<file path="config.mk">
export PLATFORM = asap7
export DESIGN_NAME = rr_mux_arbiter8
export DESIGN_NICKNAME = d
export VERILOG_FILES = /design/src/rtl/rr_mux_arbiter8.sv
export SDC_FILE = /design/constraint.sdc
export NUM_CORES = 1
export LEC_CHECK = 0
export BUFFER_PORTS_ARGS = -buffer_cell BUFx4_ASAP7_75t_R
export CORE_MARGIN = 1
export CORE_UTILIZATION = 32
export CORNER = TC
export CTS_CLUSTER_DIAMETER = 8
export DETAILED_ROUTE_END_ITERATION = 8
export MAX_ROUTING_LAYER = M5
export PLACE_DENSITY = 0.51
export SLEW_MARGIN = 20
export SYNTH_ARGS = -nofsm -noshare
export SYNTH_HDL_FRONTEND = slang
export SYNTH_SLANG_ARGS = --single-unit
</file>
<file path="constraint.sdc">
# times in ps, capacitances in fF
create_clock -name clk -period 780 [get_ports clk]
set_clock_uncertainty 20 [all_clocks]
set_input_delay 78 -clock clk [delete_from_list [all_inputs] [get_ports clk]]
set_output_delay 78 -clock clk [all_outputs]
set_load 2 [all_outputs]
</file>
<file path="src/rtl/rr_mux_arbiter8.sv">
`default_nettype none
// ============================================================================
// Module      : rr_mux_arbiter8
// Description : Round-robin arbiter that shares one 8:1 data mux between
//               eight requesters. The winning lane goes into a registered
//               valid/ready output stage. A requester may lock for bounded
//               bursts of up to MAX_BURST transfers.
// Revision    : 1.0 - initial release
// ============================================================================
module rr_mux_arbiter8 #(
    parameter int DATA_W    = 8,
    parameter int MAX_BURST = 4
) (
    input  logic                  clk,
    input  logic                  reset,
    input  logic [7:0]            req,
    input  logic [7:0]            lock,
    input  logic [8*DATA_W-1:0]   data_in,
    output logic [7:0]            ack,
    output logic [DATA_W-1:0]     out_data,
    output logic [2:0]            out_sel,
    output logic                  out_valid,
    input  logic                  out_ready,
    output logic                  busy
);

    localparam int                CNT_W       = $clog2(MAX_BURST + 1);
    localparam logic [CNT_W-1:0]  c_max_burst = CNT_W'(MAX_BURST);
    localparam logic [CNT_W-1:0]  c_one       = CNT_W'(1);

    // Registered state
    logic [DATA_W-1:0] out_data_q,    out_data_d;
    logic [2:0]        out_sel_q,     out_sel_d;
    logic              out_valid_q,   out_valid_d;
    logic [2:0]        ptr_q,         ptr_d;
    logic              lock_active_q, lock_active_d;
    logic [2:0]        lock_id_q,     lock_id_d;
    logic [CNT_W-1:0]  burst_cnt_q,   burst_cnt_d;

    // Arbitration wires
    logic [7:0]        w_elig;
    logic              w_lock_hold;
    logic              w_found;
    logic [2:0]        w_win;
    logic              w_load;
    logic [CNT_W-1:0]  w_next_cnt;

    // Eligibility: a held lock with its requester still asking restricts the
    // choice to that requester; otherwise every requester competes.
    always_comb begin
        w_lock_hold = lock_active_q & req[lock_id_q];
        w_elig      = w_lock_hold ? (8'b1 << lock_id_q) : req;
    end

    // Round-robin scan starting at ptr and wrapping modulo 8.
    always_comb begin
        logic [2:0] idx;
        w_found = 1'b0;
        w_win   = 3'd0;
        idx     = 3'd0;
        for (int k = 0; k < 8; k++) begin
            idx = ptr_q + 3'(k);
            if (!w_found && w_elig[idx]) begin
                w_found = 1'b1;
                w_win   = idx;
            end
        end
    end

    // Load when the output stage is free (or being drained) and someone won.
    // Reset forces ack low so no transfer is claimed during reset.
    always_comb begin
        w_load = (~out_valid_q | out_ready) & w_found & ~reset;
        ack    = w_load ? (8'b1 << w_win) : 8'b0;
    end

    // Next-state logic for the output stage, pointer and lock tracking.
    always_comb begin
        out_data_d    = out_data_q;
        out_sel_d     = out_sel_q;
        out_valid_d   = out_valid_q;
        ptr_d         = ptr_q;
        lock_active_d = lock_active_q;
        lock_id_d     = lock_id_q;
        burst_cnt_d   = burst_cnt_q;

        // Burst length this grant would reach if the winner keeps its lock.
        w_next_cnt = (lock_active_q && (lock_id_q == w_win)) ? (burst_cnt_q + c_one) : c_one;

        if (w_load) begin
            out_data_d  = data_in[w_win*DATA_W +: DATA_W];
            out_sel_d   = w_win;
            out_valid_d = 1'b1;
            ptr_d       = w_win + 3'd1;
            if (lock[w_win] && (w_next_cnt < c_max_burst)) begin
                lock_active_d = 1'b1;
                lock_id_d     = w_win;
                burst_cnt_d   = w_next_cnt;
            end else begin
                lock_active_d = 1'b0;
                burst_cnt_d   = '0;
            end
        end else begin
            if (out_valid_q && out_ready) begin
                out_valid_d = 1'b0;
            end
            // Locked requester withdrew: give up the lock at this edge.
            if (lock_active_q && !req[lock_id_q]) begin
                lock_active_d = 1'b0;
                burst_cnt_d   = '0;
            end
        end
    end

    // State registers with synchronous reset.
    always_ff @(posedge clk) begin
        if (reset) begin
            out_data_q    <= '0;
            out_sel_q     <= 3'd0;
            out_valid_q   <= 1'b0;
            ptr_q         <= 3'd0;
            lock_active_q <= 1'b0;
            lock_id_q     <= 3'd0;
            burst_cnt_q   <= '0;
        end else begin
            out_data_q    <= out_data_d;
            out_sel_q     <= out_sel_d;
            out_valid_q   <= out_valid_d;
            ptr_q         <= ptr_d;
            lock_active_q <= lock_active_d;
            lock_id_q     <= lock_id_d;
            burst_cnt_q   <= burst_cnt_d;
        end
    end

    assign out_data  = out_data_q;
    assign out_sel   = out_sel_q;
    assign out_valid = out_valid_q;
    assign busy      = out_valid_q | lock_active_q;

endmodule
`default_nettype wire

</file>
<file path="asap7_excerpts/config.mk">
# From asap7/config.mk (excerpt)
# The design's config.mk overrides what is set with ?=.
export DONT_USE_CELLS          = *x1p*_ASAP7* *xp*_ASAP7*
export DONT_USE_CELLS          += SDF* ICG*
export IO_PLACER_H             ?= M4
export IO_PLACER_V             ?= M5
export MIN_ROUTING_LAYER       ?= M2
export MIN_CLK_ROUTING_LAYER   ?= M4
export MAX_ROUTING_LAYER       ?= M7
</file>
<file path="asap7_excerpts/tech.lef">
# From asap7/lef/asap7_tech_1x_201209.lef (excerpt)
LAYER M2
  TYPE ROUTING ;
  DIRECTION HORIZONTAL ;
  WIDTH 0.018 ;
  PITCH 0.045 0.036 ;
END M2
LAYER M3
  TYPE ROUTING ;
  DIRECTION VERTICAL ;
  PITCH 0.036 ;
  WIDTH 0.018 ;
END M3
LAYER M4
  TYPE ROUTING ;
  DIRECTION HORIZONTAL ;
  PITCH 0.048 ;
  WIDTH 0.024 ;
END M4
LAYER M5
  TYPE ROUTING ;
  DIRECTION VERTICAL ;
  PITCH 0.048 ;
  WIDTH 0.024 ;
END M5
LAYER M6
  TYPE ROUTING ;
  DIRECTION HORIZONTAL ;
  PITCH 0.064 ;
  WIDTH 0.032 ;
END M6
LAYER M7
  TYPE ROUTING ;
  DIRECTION VERTICAL ;
  PITCH 0.064 ;
  WIDTH 0.032 ;
  TYPE ROUTING ;
  DIRECTION VERTICAL ;
END M7
# From asap7/lef/asap7sc7p5t_28_R_1x_220121a.lef (excerpt)
SITE asap7sc7p5t
  CLASS CORE ;
  SIZE 0.054 BY 0.270 ;
END asap7sc7p5t
</file>
<file path="asap7_excerpts/setRC.tcl">
# From asap7/setRC.tcl (excerpt)
# kohm/um and fF/um, for estimates until the routed wires are extracted.
set_layer_rc -layer M2 -resistance 4.62311E-02 -capacitance 1.84542E-01
set_layer_rc -layer M3 -resistance 3.63251E-02 -capacitance 1.53955E-01
set_layer_rc -layer M4 -resistance 2.03083E-02 -capacitance 1.89434E-01
set_layer_rc -layer M5 -resistance 1.93005E-02 -capacitance 1.71593E-01
set_layer_rc -layer M6 -resistance 1.18619E-02 -capacitance 1.76146E-01
set_layer_rc -layer M7 -resistance 1.25311E-02 -capacitance 1.47030E-01
set_wire_rc -signal -resistance 3.23151E-02 -capacitance 1.73323E-01
set_wire_rc -clock -resistance 5.13971E-02 -capacitance 1.44549E-01
</file>
<file path="asap7_excerpts/cells.lib">
/* Excerpt of the cell library that the flow read, with its values unchanged. It holds, for a
   selection of cell families, the type with the most instances after synthesis of run 1. It also
   covers part of the worst setup path after synthesis of run 1. Delay tables are given for some
   arcs of that path. All files have the units and conditions of the first. Everything else is left
   out. */
/* asap7/lib/NLDM/asap7sc7p5t_AO_RVT_TT_nldm_211120.lib.gz */
library (asap7sc7p5t_AO_RVT_TT_nldm_211120) {
  delay_model : table_lookup;
  capacitive_load_unit (1,ff);
  leakage_power_unit : "1pW";
  time_unit : "1ps";
  voltage_unit : "1V";
  nom_temperature : 25;
  nom_voltage : 0.7;
  operating_conditions (PVT_0P7V_25C) {
    process : 1;
    temperature : 25;
    voltage : 0.7;
  }
  cell (AO21x1_ASAP7_75t_R) {
    area : 0.08748;
    leakage_power () {
      value : 121.333;
    }
    pin (Y) {
      direction : output;
      function : "(A1 * A2) + (B)";
    }
    pin (A1) {
      direction : input;
      capacitance : 0.556025;
    }
    pin (A2) {
      direction : input;
      capacitance : 0.57002;
    }
    pin (B) {
      direction : input;
      capacitance : 0.570737;
    }
  }
}
/* asap7/lib/NLDM/asap7sc7p5t_INVBUF_RVT_TT_nldm_220122.lib.gz */
library (asap7sc7p5t_INVBUF_RVT_TT_nldm_211120) {
  lu_table_template (delay_template_7x7_x1) {
    variable_1 : input_net_transition;
    variable_2 : total_output_net_capacitance;
  }
  cell (BUFx2_ASAP7_75t_R) {
    area : 0.0729;
    pin (Y) {
      direction : output;
      function : "A";
      timing () {
        related_pin : "A";
        timing_sense : positive_unate;
        timing_type : combinational;
        cell_rise (delay_template_7x7_x1) {
          index_1 ("5, 10, 20, 40, 80, 160, 320");
          index_2 ("1.44, 2.88, 5.76, 11.52, 23.04, 46.08, 92.16");
          values ( \
            "17.1391, 20.4947, 26.5415, 38.1179, 60.9729, 106.576, 197.685", \
            "18.9382, 22.2233, 28.3809, 39.8884, 62.7182, 108.327, 199.436", \
            "22.2077, 25.515, 31.5351, 43.0399, 65.9169, 111.526, 202.637", \
            "27.6291, 31.04, 37.1229, 48.6769, 71.4952, 117.088, 208.215", \
            "34.9755, 38.488, 44.615, 56.2311, 79.1033, 124.755, 215.846", \
            "44.65, 48.4698, 54.6971, 66.3408, 89.2373, 135.164, 226.117", \
            "56.8816, 61.3067, 67.9985, 79.7046, 102.412, 148.057, 239.265" \
          );
        }
      }
    }
    pin (A) {
      direction : input;
      capacitance : 0.534279;
    }
  }
  cell (INVx1_ASAP7_75t_R) {
    area : 0.04374;
    leakage_power () {
      value : 51.1588;
    }
    pin (Y) {
      direction : output;
      function : "!A";
    }
    pin (A) {
      direction : input;
      capacitance : 0.619928;
    }
  }
}
/* asap7/lib/NLDM/asap7sc7p5t_OA_RVT_TT_nldm_211120.lib.gz */
library (asap7sc7p5t_OA_RVT_TT_nldm_211120) {
  lu_table_template (delay_template_7x7_x1) {
    variable_1 : input_net_transition;
    variable_2 : total_output_net_capacitance;
  }
  cell (OAI21x1_ASAP7_75t_R) {
    area : 0.11664;
    pin (Y) {
      direction : output;
      function : "(!A1 * !A2) + (!B)";
      timing () {
        related_pin : "A2";
        timing_sense : negative_unate;
        timing_type : combinational;
        cell_rise (delay_template_7x7_x1) {
          index_1 ("5, 10, 20, 40, 80, 160, 320");
          index_2 ("0.72, 1.44, 2.88, 5.76, 11.52, 23.04, 46.08");
          values ( \
            "10.3322, 13.1683, 18.7966, 29.9517, 52.2451, 96.7766, 185.788", \
            "11.6909, 14.5349, 20.1832, 31.3675, 53.6559, 98.1501, 187.188", \
            "14.1583, 17.2087, 22.8561, 34.0502, 56.3046, 100.952, 189.98", \
            "17.7709, 21.4119, 27.9083, 39.3948, 61.8334, 106.403, 195.057", \
            "22.9054, 27.3503, 35.5232, 49.1045, 72.5953, 117.166, 206.036", \
            "29.9966, 36.0839, 46.4939, 63.1631, 91.4179, 138.746, 228.205", \
            "40.5997, 48.6266, 61.9226, 83.4973, 119.041, 175.968, 270.975" \
          );
        }
      }
    }
    pin (A1) {
      direction : input;
      capacitance : 1.1124;
    }
    pin (A2) {
      direction : input;
      capacitance : 0.952497;
    }
    pin (B) {
      direction : input;
      capacitance : 1.25069;
    }
  }
}
/* asap7/lib/NLDM/asap7sc7p5t_SIMPLE_RVT_TT_nldm_211120.lib.gz */
library (asap7sc7p5t_SIMPLE_RVT_TT_nldm_211120) {
  cell (NAND2x1_ASAP7_75t_R) {
    area : 0.08748;
    leakage_power () {
      value : 91.2355;
    }
    pin (Y) {
      direction : output;
      function : "(!A) + (!B)";
    }
    pin (A) {
      direction : input;
      capacitance : 0.990183;
    }
    pin (B) {
      direction : input;
      capacitance : 0.990331;
    }
  }
}
</file>
; ---- Word level (Yosys, flattened, before mapping)
; Cells that the tools add are included.
[totals]
ff_bits = 22
latch_bits = 0
mem_bits_rw = 0
rom_bits = 0
out_inout_bits = 21
word_cells = 107
memories = 0
[op_classes]
add_sub_neg = 9
n_mul = 0
div_mod_pow = 0
n_lt_le_gt_ge = 11
eq_ne = 1
shift = 3
n_mux = 47
n_bitwise = 7
reduce_logical = 22
[op_table]
columns = op, n
row1 = $shiftx A64 B7 Y8, 1
row2 = $lt A3 B4 Y1 const B, 10
row3 = $mux W3, 12
row4 = $bmux W1 S3, 10
row5 = $mux W1, 23
row6 = $mux W8, 2
row7 = $shl A1 B3 Y8 const A, 2
row8 = $add A3 B3 Y3 const B, 4
row9 = $logic_and A1 B1 Y1, 11
row10 = $add A3 B1 Y3 const B, 3
row11 = $logic_not A1 Y1, 8
row12 = $add A3 B2 Y3 const B, 2
row13 = $reduce_bool A2 Y1, 2
row14 = $and A1 B1 Y1, 3
row15 = $eq A3 B3 Y1, 1
row16 = $lt A3 B3 Y1 const B, 1
row17 = $not A1 Y1, 2
row18 = $or A1 B1 Y1, 2
row19 = $reduce_and A2 Y1, 1

; ---- Logic depth before layout (Yosys ltp)
; Gate-level depths: netlist of run 1.
[logic_depth]
word_depth = 35
depth_mapped = 19

; ---- Least setup slack after synthesis of run 1
; No wires, ideal clock.
[synth_path]
kind = register to output
start = reg lock_id_q[1]
end = out ack[2]
t_arrival_ps = 539.8
t_required_ps = 682.0
setup_slack_ps = 142.2
path_stages_with_launch = 16
cell_sequence = DFFHQNx1 > INVx2 > AOI211x1 > OR5x1 > BUFx6f > OAI21x1 > AO221x1 > AND4x2 > NAND3x1 > OR5x1 > BUFx6f > AOI21x1 > OR3x1 > BUFx2 > BUFx2 > AND3x1
[synth_via]
elab_chain_cells = 31
elab_cells_between_ends = 55
[synth_rtl]
columns = item, line
row1 = from (decl), 37  ; logic [2:0] lock_id_q, lock_id_d;
row2 = from (signal assigned), 131  ; lock_id_q <= lock_id_d;
row3 = $bmux W1 S3, 51  ; w_lock_hold = lock_active_q & req[lock_id_q];
row4 = $mux W1 (not written as such), 51
row5 = $and A1 B1 Y1, 51
row6 = $mux W8 *, 52  ; w_elig = w_lock_hold ? (8'b1 << lock_id_q) : req;
row7 = $bmux W1 S3, 63  ; if (!w_found && w_elig[idx]) begin
row8 = $mux W1 (not written as such), 63
row9 = $mux W1, 63
row10 = $logic_not A1 Y1, 63
row11 = [... 14 more ...], --
row12 = $logic_not A1 Y1, 63
row13 = $logic_and A1 B1 Y1, 63
row14 = $mux W1, 63
row15 = $logic_not A1 Y1, 63
row16 = $logic_and A1 B1 Y1, 63
row17 = $mux W1, 63
row18 = $and A1 B1 Y1 (2 in series), 73  ; w_load = (~out_valid_q | out_ready) & w_found & ~reset;
row19 = $mux W8 *, 74  ; ack = w_load ? (8'b1 << w_win) : 8'b0;
row20 = to (decl), 19  ; output logic [7:0] ack,
; Mark *: on every way between the ends. The rest lies on a longest branch, timed or not. The select of a mux whose other input is x is not followed.

; ---- Final worst setup path of run 1
[layout_path]
start = reg lock_id_q[1]
end = out ack[5]
; The elaborated chain is that of the path after synthesis.

; ---- Cells and area after synthesis of run 1, for the excerpt's cell types
[synth_cell_usage]
columns = lib_cell, n, area_um2
row1 = NAND2x1, 70, 6.124
row2 = INVx1, 56, 2.449
row3 = AO21x1, 36, 3.149
row4 = BUFx2, 26, 1.895
row5 = OAI21x1, 25, 2.916
row6 = other types (32), 258, 34.336
row7 = all cells, 471, 50.870

; ---- Worst setup path after synthesis of run 1, arc by arc
; No wires, ideal clock.
[synth_path_start]
kind = register to output
launch_clock_arrival_ps = 0.0
[synth_path_arcs]
columns = lib_cell, pins, edges, input_slew_ps, fanout, output_load_fF, cell_delay_ps
row1 = DFFHQNx1, CLK -> QN, rise -> fall, 0.0, 6, 4.17, 62.8
row2 = INVx2, A -> Y, fall -> rise, 43.1, 8, 5.83, 28.8
row3 = AOI211x1, A1 -> Y, rise -> fall, 34.4, 3, 1.63, 26.5
row4 = OR5x1, E -> Y, fall -> fall, 34.3, 1, 1.20, 53.8
row5 = BUFx6f, A -> Y, fall -> fall, 20.0, 7, 6.10, 23.7
row6 = OAI21x1, A2 -> Y, fall -> rise, 11.8, 6, 4.00, 25.0
row7 = AO221x1, A1 -> Y, rise -> rise, 42.5, 1, 0.59, 37.1
row8 = AND4x2, A -> Y, rise -> rise, 13.0, 4, 4.04, 42.4
row9 = NAND3x1, C -> Y, rise -> fall, 28.4, 1, 0.47, 12.1
row10 = OR5x1, D -> Y, fall -> fall, 14.2, 1, 1.20, 49.7
row11 = BUFx6f, A -> Y, fall -> fall, 19.8, 8, 5.88, 23.5
row12 = AOI21x1, B -> Y, fall -> rise, 11.5, 2, 1.72, 16.3
row13 = OR3x1, C -> Y, rise -> rise, 22.8, 5, 2.55, 27.4
row14 = BUFx2, A -> Y, rise -> rise, 25.5, 10, 8.07, 37.7
row15 = BUFx2, A -> Y, rise -> rise, 39.0, 10, 6.36, 38.0
row16 = AND3x1, B -> Y, rise -> rise, 31.9, 1, 2.00, 35.0
[synth_capture]
t_arrival_ps = 539.8
t_required_ps = 682.0
setup_slack_ps = 142.2

==> results of run 1 <==
## cells by family after synthesis
logic type | after synthesis | share of synthesized area, %
flops | 21 | 12.04
simple gates | 184 | 33.30
xor+xnor | 6 | 1.892
buf+inv | 90 | 10.38
compound gates | 170 | 42.39
## metrics by stage
stage / worst slack (ps) / hold WS (ps)
final: 23.12 / 34.35
after global routing: 0.4627 / 34.80
after CTS: 3.033 / 33.33
after detailed placement: 59.65 / 44.42
after global placement: 66.44 / 42.90
after floorplan: 142.2 / 41.35
## per-layer routing
metal  global-route usage [%]  vias to the layer above
M4                      1.253                       84
M3                      16.78                      276
M6                          -                        0
M7                          -                        -
M2                      17.67                     2538
M1                          -                     1886
M5                      2.241                        0
## cell type report
cell class,instances,area share (%)
multi-input cells,360,62.06
repair buffers,120,18.92
flip-flops and latches,21,9.611
well taps,92,4.211
inverters,58,4.027
clock buffers,4,1.167
## worst reg2reg max path, delay by kind of cell (launching register included)
kind | cells | stage delay, ps
flops | 1 | 78
compound gates | 7 | 231
buf+inv | 2 | 86
simple gates | 6 | 297
## what timing repair did
item                                    in CTS  in global routing
hold buffers                                 0                  0
gates resized for setup                      0                  2
setup buffers                                0                  2
endpoints found under the setup margin       0                  5
## registers in the layout (all words and copies together), names as in the netlist
signal,flops
burst_cnt_q,2
out_valid,1
out_sel,3
lock_id_q,3
out_data,8
ptr_q,3
lock_active_q,1
## cells in the mapped netlist
cell,n,share of area (%)
AND5x1,1,0.23
OA31x2,8,3.4
AO211x2,8,3.7
OR2x6,1,0.34
OA211x2,30,6.9
DFFHQNx1,21,12
XNOR2x2,6,1.9
OA33x2,8,2.3
INVx2,2,0.23
AND4x2,2,0.46
AO22x2,1,0.29
BUFx2,26,3.7
NOR2x1,9,1.5
OR5x1,2,0.46
INVx1,56,4.8
NAND2x1,70,12
NOR3x1,2,0.63
BUFx6f,5,1.4
OR4x1,9,1.8
AO221x1,8,2.3
NAND3x1,3,0.95
AO21x1,36,6.2
OR3x1,26,4.5
AO31x2,1,0.46
OR2x2,15,2.6
OAI21x1,25,5.7
AND4x1,8,1.6
BUFx3,1,0.17
AO32x1,3,0.69
OA21x2,10,2.0
AND2x2,19,3.3
AND3x1,17,2.9
AOI211x1,4,1.4
AO22x1,10,2.6
AOI22x1,7,2.0
AOI21x1,10,2.3
AO21x2,1,0.20
## path summary, 6_finish.rpt
check,start,endpoint,slack [ps],depth (start not counted)
max,lock_id_q[1]$_SDFFE_PP0P_,ack[5],23,13
min,reset,lock_id_q[1]$_SDFFE_PP0P_,34,2
max reg2reg,lock_id_q[1]$_SDFFE_PP0P_,out_data[1]$_SDFFE_PP0P_,57,15
min reg2reg,out_sel[1]$_SDFFE_PP0P_,out_sel[1]$_SDFFE_PP0P_,44,2
==> flow_metrics.py, run 1 <==
metrics = {
    "status": {
        "outcome": "complete, no violations",
    },
    "global_routing": {
        "grt_max_degree": 36,
        "grt_pass1_vias": 4443,
        "grt_overflow_total": 0,
        "grt_use_total_pct": 10.26,
        "grt_pass1_wl_um": 2189,
    },
    "critical_path": {
        "cp_data_arrival_time_ps": 659,
        "worst_setup_path_start_kind": "register",
        "path_max_fanout": 10,
        "path_cells": "INVx2, AOI211x1, OR5x1, OAI21x1, AO221x1, AND4x2, NAND3x1, OR5x1, OAI21x1, AO21x2, OR3x1, INVx1, BUFx4",
        "crit_path_max_incr_delay_ps": 79,
        "required_ps": 682,
        "critPathTopFamily": "simple AND/OR/NAND/NOR gates",
        "crit_buf_inv": 3,
        "cp-end-kind": "output port",
        "critPathKind": "reg -> out",
        "cpMaxStageDelayCell": "OR5x1",
    },
    "finish": {
        "multi_input_area_um2": 39.54,
        "final_common_cell": "BUFx4",
        "final_cell_count_no_fill": 655,
        "layout_common_cells": "BUFx4 (106), NAND2x1 (69), INVx1 (56)",
        "fin_area_um2": 63.71,
        "syn2layout_area_growth_pct": 25.25,
        "nets": 647,
        "drive_gt1_share_pct": 42.27,
        "seqCellArea_um2": 6.124,
        "fillers": 833,
        "diodes": 0,
        "utilization_pct": 40.77,
    },
    "drt": {
        "drc": 0,
        "drt_iter0_drc": 122,
        "wl_um": 1429,
        "dr.pass1.iters": 3,
        "routed-wl-m4_um": 93,
        "top_layer_used": "M5",
        "wirelength_m2_um": 536,
        "via_per_inst": 7.304,
        "postRouteAntennaNets": 0,
        "wl_per_cell_um": 2.182,
        "dr_total_vias": 4784,
        "dr_wl_m3_um": 713,
    },
    "timing": {
        "setup_viol": 0,
        "max_slew_margin_pct": 57.68,
        "worst_slew_pin_slew_ps": 135.4,
        "hold_violations": 0,
        "rsz0062_at_grt": "false",
        "fin_tns_setup_ps": 0,
        "fmax_mhz": 1321,
        "fin_crit_ps": 756.9,
        "fin_crit_sh_pct": 97.04,
        "maxSlewViolCount": 0,
    },
    "floorplanning": {
        "io_pins": 104,
        "die_width_um": 14.61,
        "rows": 46,
        "dieArea_um2": 213.4,
        "die_y_um": 14.61,
        "fp.coreArea_um2": 156.3,
        "start_util_pct": 32.55,
    },
    "placed_design": {
        "gp_congestion": 0.6416,
        "io_buffers": 103,
        "placed_area_um2": 62.72,
        "dp_hpwl_um": 1170,
        "dpl.cell_count": 649,
    },
    "cts": {
        "numClockSinks": 21,
        "numCtsBuffers": 3,
        "cts_max_level": 1,
        "clkSlewWorstSetupHoldPaths_ps": 26,
        "clockBufferDepth": 2,
        "cts_root_buf": "BUFx4",
        "clkLatencyLatePin_ps": 55,
        "cts_tree": "done",
    },
    "job": {
        "cap_violations": 0,
    },
    "synthesis": {
        "ys_seq_area_share_pct": 12.04,
        "syn-num-nets": 554,
        "ys.warnings.count": 1,
        "synth_cell_types": 37,
        "synthCells": 471,
        "syn_avg_cell_area_um2": 0.1080,
        "ys_ff_latch": 21,
        "syn_area_um2": 50.87,
    },
    "worst_hold_path": {
        "hp-class": "in -> reg",
    },
}
Power of run 1 is not shown: default switching activity piles up to over one toggle a cycle in this logic, so the estimate is an artifact.
==> inputs of run 2 (changes only) <==
--- a/config.mk
+++ b/config.mk
@@ -6,13 +6,15 @@
 export NUM_CORES = 1
 export LEC_CHECK = 0
 export BUFFER_PORTS_ARGS = -buffer_cell BUFx4_ASAP7_75t_R
+export CELL_PAD_IN_SITES_DETAIL_PLACEMENT = 1
+export CELL_PAD_IN_SITES_GLOBAL_PLACEMENT = 1
 export CORE_MARGIN = 1
 export CORE_UTILIZATION = 32
 export CORNER = TC
 export CTS_CLUSTER_DIAMETER = 8
 export DETAILED_ROUTE_END_ITERATION = 8
 export MAX_ROUTING_LAYER = M5
-export PLACE_DENSITY = 0.51
+export PLACE_DENSITY = 0.65
 export SLEW_MARGIN = 20
 export SYNTH_ARGS = -nofsm -noshare
 export SYNTH_HDL_FRONTEND = slang
==> constraint.sdc (replaced) <==
# times in ps, capacitances in fF
create_clock -name clk -period 810 [get_ports clk]
set_clock_uncertainty 20 [all_clocks]
set_input_delay 81 -clock clk [delete_from_list [all_inputs] [get_ports clk]]
set_output_delay 81 -clock clk [all_outputs]
set_load 2 [all_outputs]
==> run 2 against run 1 <==
  * Register-to-register slack gained 22 ps
  * Critical endpoint is now ack[3]
  * Via count shrank 1.4%
  * Utilization decreased by 0.21 points
  * Worst hold slack better by 2.8 ps
==> flow_metrics.py, run 2 (synthesis results as in run 1) <==
metrics = {
    "finish": {
        "final_common_cell": "BUFx4",
        "drive_gt1_share_pct": 41.79,
        "multi_input_area_um2": 39.48,
        "seqCellArea_um2": 6.124,
        "syn2layout_area_growth_pct": 24.62,
        "fillers": 1073,
        "layout_common_cells": "BUFx4 (106), NAND2x1 (70), INVx1 (56)",
        "nets": 644,
        "largest_reg_flops": 8,
        "diodes": 0,
        "final_cell_count_no_fill": 652,
    },
    "floorplanning": {
        "start_util_pct": 32.55,
        "fp.coreArea_um2": 156.3,
        "die_width_um": 14.61,
        "rows": 46,
        "die_y_um": 14.61,
        "io_pins": 104,
        "dieArea_um2": 213.4,
    },
    "global_routing": {
        "busiest_layer": "M2",
        "grt_use_total_pct": 10.92,
        "grt_pass1_vias": 4597,
        "grt_overflow_total": 0,
        "use_m3_pct": 18.16,
        "gr-usage-m2_pct": 18.21,
        "grt_max_degree": 42,
        "grt_pass1_wl_um": 2318,
        "use_m4_pct": 1.739,
    },
    "drt": {
        "drc": 0,
        "wl_per_cell_um": 2.313,
        "postRouteAntennaNets": 0,
        "dr.pass1.iters": 4,
        "drt_iter0_drc": 121,
        "dr_total_vias": 4716,
        "via_per_inst": 7.233,
        "wl_um": 1508,
    },
    "timing": {
        "fin_crit_ps": 769.4,
        "setup_viol": 0,
        "worst_slew_pin_slew_ps": 126.7,
        "fmax_mhz": 1300,
        "fin_crit_sh_pct": 94.99,
        "fin_ws_ps": 40.59,
        "rsz0062_at_grt": "false",
        "maxSlewViolCount": 0,
        "max_slew_margin_pct": 60.39,
        "hold_violations": 0,
        "holdWs_ps": 37.13,
        "fin_tns_setup_ps": 0,
    },
    "status": {
        "outcome": "complete, no violations",
    },
    "cts": {
        "cts_tree": "done",
        "cts_max_level": 1,
        "clkLatencyLatePin_ps": 55,
        "clockBufferDepth": 2,
        "clkSlewWorstSetupHoldPaths_ps": 27,
        "numClockSinks": 21,
        "cts_root_buf": "BUFx4",
        "numCtsBuffers": 3,
    },
    "critical_path": {
        "worst-r2r-cell-count": 16,
        "worstReg2RegStart": "lock_id_q[2]$_SDFFE_PP0P_",
        "cp_data_arrival_time_ps": 668,
        "required_ps": 709,
        "cp-end-kind": "output port",
        "reg2reg_slack_ps": 79,
        "timing.rr.end": "out_data[1]$_SDFFE_PP0P_",
        "worst_setup_path_start_kind": "register",
        "critPathKind": "reg -> out",
        "path_max_fanout": 21,
    },
    "worst_hold_path": {
        "worstHoldEndpoint": "lock_id_q[1]$_SDFFE_PP0P_",
        "hp-class": "in -> reg",
        "min_from": "reset",
        "min_path_cells": 2,
    },
    "placed_design": {
        "dpl.cell_count": 648,
        "dp_hpwl_um": 1223,
        "gp_congestion": 0.5970,
        "io_buffers": 103,
        "pre_cts_ws_ps": 81.44,
    },
    "job": {
        "cap_violations": 0,
    },
}
[run 2: changes by cell type in the layout (fill, tap and decap cells not counted), sizes merged]
cell | before | now
BUF | 124 | 121
[run 2: layer usage]
metal  wire, um  vias up  share of wire (%)
M3          767      189                 51
M5           81        0                5.4
M1            -     1880                  -
M2          584     2557                 39
M4           74       90                4.9
M6            0        0                  0
M7            0        -                  0
[run 2: worst max-delay path by stage]
stage	start	to	slack, ps
after floorplan	lock_id_q[1]$_SDFFE_PP0P_	ack[2]	169
after global placement	req[5]	out_data[0]$_SDFFE_PP0P_	89
after detailed placement	req[5]	burst_cnt_q[1]$_SDFFE_PP0P_	81
after CTS	lock_id_q[2]$_SDFFE_PP0P_	ack[5]	27
after global routing	lock_id_q[2]$_SDFFE_PP0P_	ack[3]	17
final	lock_id_q[2]$_SDFFE_PP0P_	ack[3]	41
[run 2: repair_timing]
action,CTS,global route
endpoints found under the setup margin,0,1
gates resized for setup,0,1
hold buffers,0,0
setup buffers,0,0
[run 2: layout make-up]
class / count / share of cell area [%]
timing repair buffer: 117 / 18.61
tap: 92 / 4.232
clock buffer: 4 / 1.173
sequential: 21 / 9.660
multi-input combinational: 360 / 62.28
inverter: 58 / 4.048
[run 2: metrics by stage]
step	util, %	area (um2)
after global placement	40.08	62.64
final	40.57	63.39
after detailed placement	40.08	62.64
after floorplan	-	50.87
after global routing	40.57	63.39
after CTS	40.56	63.38
[run 2: critical path: stages (launching register included)]
cell      delay [ps]
DFFHQNx1          64
BUFx3             36
OR2x6             30
AOI211x1          14
OR5x1             78
OAI21x1           41
AO221x1           42
AND4x2            49
NAND2x1           12
OR5x1             72
NOR2x1            29
OR3x1             67
AND3x1            43
BUFx4             27
Power of run 2 is left out for the same reason.
==> inputs of run 3 (changes only) <==
--- a/config.mk
+++ b/config.mk
@@ -11,11 +11,13 @@
 export CORE_MARGIN = 1
 export CORE_UTILIZATION = 32
 export CORNER = TC
+export CTS_BUF_LIST = BUFx16f_ASAP7_75t_R
 export CTS_CLUSTER_DIAMETER = 8
 export DETAILED_ROUTE_END_ITERATION = 8
 export MAX_ROUTING_LAYER = M5
-export PLACE_DENSITY = 0.65
+export PLACE_DENSITY = 0.79
 export SLEW_MARGIN = 20
 export SYNTH_ARGS = -nofsm -noshare
 export SYNTH_HDL_FRONTEND = slang
 export SYNTH_SLANG_ARGS = --single-unit
+export TNS_END_PERCENT = 20
==> run 3 against run 2 <==
  * Utilization rose by 0.065 points
  * Worst hold slack improved by 8.5 ps
  * Wire length fell by 3.9%
  * Non-clock buffer count fell by 1
  * Register-to-register slack got worse by 16 ps
  * Via count fell by 0.68%
  * Cell count fell by 0.15%
  * Critical path type unchanged
  * Largest cell class unchanged
==> flow_metrics.py, run 3 (synthesis results as in run 1) <==
metrics = {
    "status": {
        "outcome": "complete, no violations",
    },
    "drt": {
        "routed-wl-m4_um": 137,
        "postRouteAntennaNets": 0,
        "via_per_inst": 7.195,
        "wirelength_m2_um": 539,
        "dr_total_vias": 4684,
        "drt_iter0_drc": 98,
        "dr_wl_m3_um": 714,
        "wl_per_cell_um": 2.226,
        "wl_um": 1449,
        "drc": 0,
        "dr.pass1.iters": 4,
    },
    "timing": {
        "setup_viol": 0,
        "maxSlewViolCount": 0,
        "fin_tns_setup_ps": 0,
        "max_slew_margin_pct": 54.15,
        "worst_slew_pin_slew_ps": 146.7,
        "hold_violations": 0,
        "fin_crit_ps": 771.3,
        "holdWs_ps": 45.62,
        "fmax_mhz": 1296,
        "fin_crit_sh_pct": 95.22,
        "rsz0062_at_grt": "false",
    },
    "finish": {
        "multi_input_area_um2": 39.47,
        "utilization_pct": 40.63,
        "drive_gt1_share_pct": 41.32,
        "final_common_cell": "BUFx4",
        "diodes": 0,
        "layout_common_cells": "BUFx4 (103), NAND2x1 (70), INVx1 (57)",
        "largest_reg_flops": 8,
        "fillers": 1037,
        "syn2layout_area_growth_pct": 24.82,
        "nets": 643,
        "seqCellArea_um2": 6.124,
    },
    "worst_hold_path": {
        "hp-class": "reg -> reg",
    },
    "cts": {
        "numClockSinks": 21,
        "clockBufferDepth": 2,
        "clkSlewWorstSetupHoldPaths_ps": 11,
        "clkLatencyLatePin_ps": 36,
        "cts_root_buf": "BUFx16f",
        "cts_hold_buf": 0,
        "cts_max_level": 1,
        "cts_setup_buffers": 0,
        "cts_resized": 0,
        "numCtsBuffers": 3,
        "cts_tree": "done",
    },
    "floorplanning": {
        "io_pins": 104,
        "start_util_pct": 32.55,
        "die_width_um": 14.61,
        "die_y_um": 14.61,
        "rows": 46,
        "fp.coreArea_um2": 156.3,
        "dieArea_um2": 213.4,
    },
    "global_routing": {
        "grt_pass1_vias": 4706,
        "use_m4_pct": 2.879,
        "grt_use_total_pct": 10.82,
        "gr-usage-m2_pct": 18.18,
        "use_m3_pct": 17.46,
        "grt_pass1_wl_um": 2339,
        "grt_max_degree": 32,
        "grt_overflow_total": 0,
        "busiest_layer": "M2",
    },
    "placed_design": {
        "dp_hpwl_um": 1206,
        "io_buffers": 103,
        "gp_congestion": 0.6177,
    },
    "critical_path": {
        "worst_setup_path_start_kind": "register",
        "critPathKind": "reg -> out",
        "cpMaxStageDelayCell": "OR5x1",
        "crit_buf_inv": 3,
        "required_ps": 709,
        "critPathTopFamily": "simple AND/OR/NAND/NOR gates",
        "cp-end-kind": "output port",
        "crit_path_max_incr_delay_ps": 78,
        "path_max_fanout": 10,
        "path_cells": "BUFx3, AND2x2, AOI211x1, OR5x1, OAI21x1, AO221x1, AND4x2, NAND3x1, OR5x1, OAI21x1, AO21x1, OR3x1, INVx1, BUFx4",
        "cp_data_arrival_time_ps": 670,
    },
    "job": {
        "cap_violations": 0,
    },
}
==> run 3: cell types whose count changed in the layout (fill, tap and decap cells not counted), sizes merged <==
cell	change
BUF	-2
INV	+1
==> run 3: per-stage QoR <==
stage / area (um2) / instances / setup slack [ps]
detailed placement: 62.49 / 647 / 63.20
global placement: 62.49 / 647 / 81.43
finish: 63.50 / 651 / 38.69
floorplan: 50.87 / 471 / 169.2
global route: 63.50 / 651 / 12.09
CTS: 63.50 / 651 / 39.82
==> run 3: area by class of cell <==
type	instances	area share (%)
multi-input combinational	360	62.16
clock inverter	1	0.06889
sequential	21	9.644
timing repair buffer	116	18.35
clock buffer	3	1.515
tap	92	4.225
inverter	58	4.041
==> run 3: tightest hold or removal path, cell delays in order (launching register included) <==
cell	delay, ps
DFFHQNx1	47
INVx1	10
AO21x1	21
==> run 3: routing by layer <==
layer | vias up | part of all wire, %
M1 | 1878 | -
M2 | 2475 | 37
M3 | 266 | 49
M4 | 65 | 9.5
M5 | 0 | 3.9
M6 | 0 | 0
M7 | - | 0
==> run 3: final timing paths <==
path | start | end | slack, ps | depth (start not counted)
worst max-delay path | lock_id_q[1]$_SDFFE_PP0P_ | ack[4] | 39 | 14
worst min-delay path | out_sel[2]$_SDFFE_PP0P_ | out_sel[2]$_SDFFE_PP0P_ | 46 | 2
worst max register to register | lock_id_q[1]$_SDFFE_PP0P_ | out_data[7]$_SDFFE_PP0P_ | 63 | 16
worst min register to register | out_sel[2]$_SDFFE_PP0P_ | out_sel[2]$_SDFFE_PP0P_ | 46 | 2
Power of run 3 is left out for the same reason.
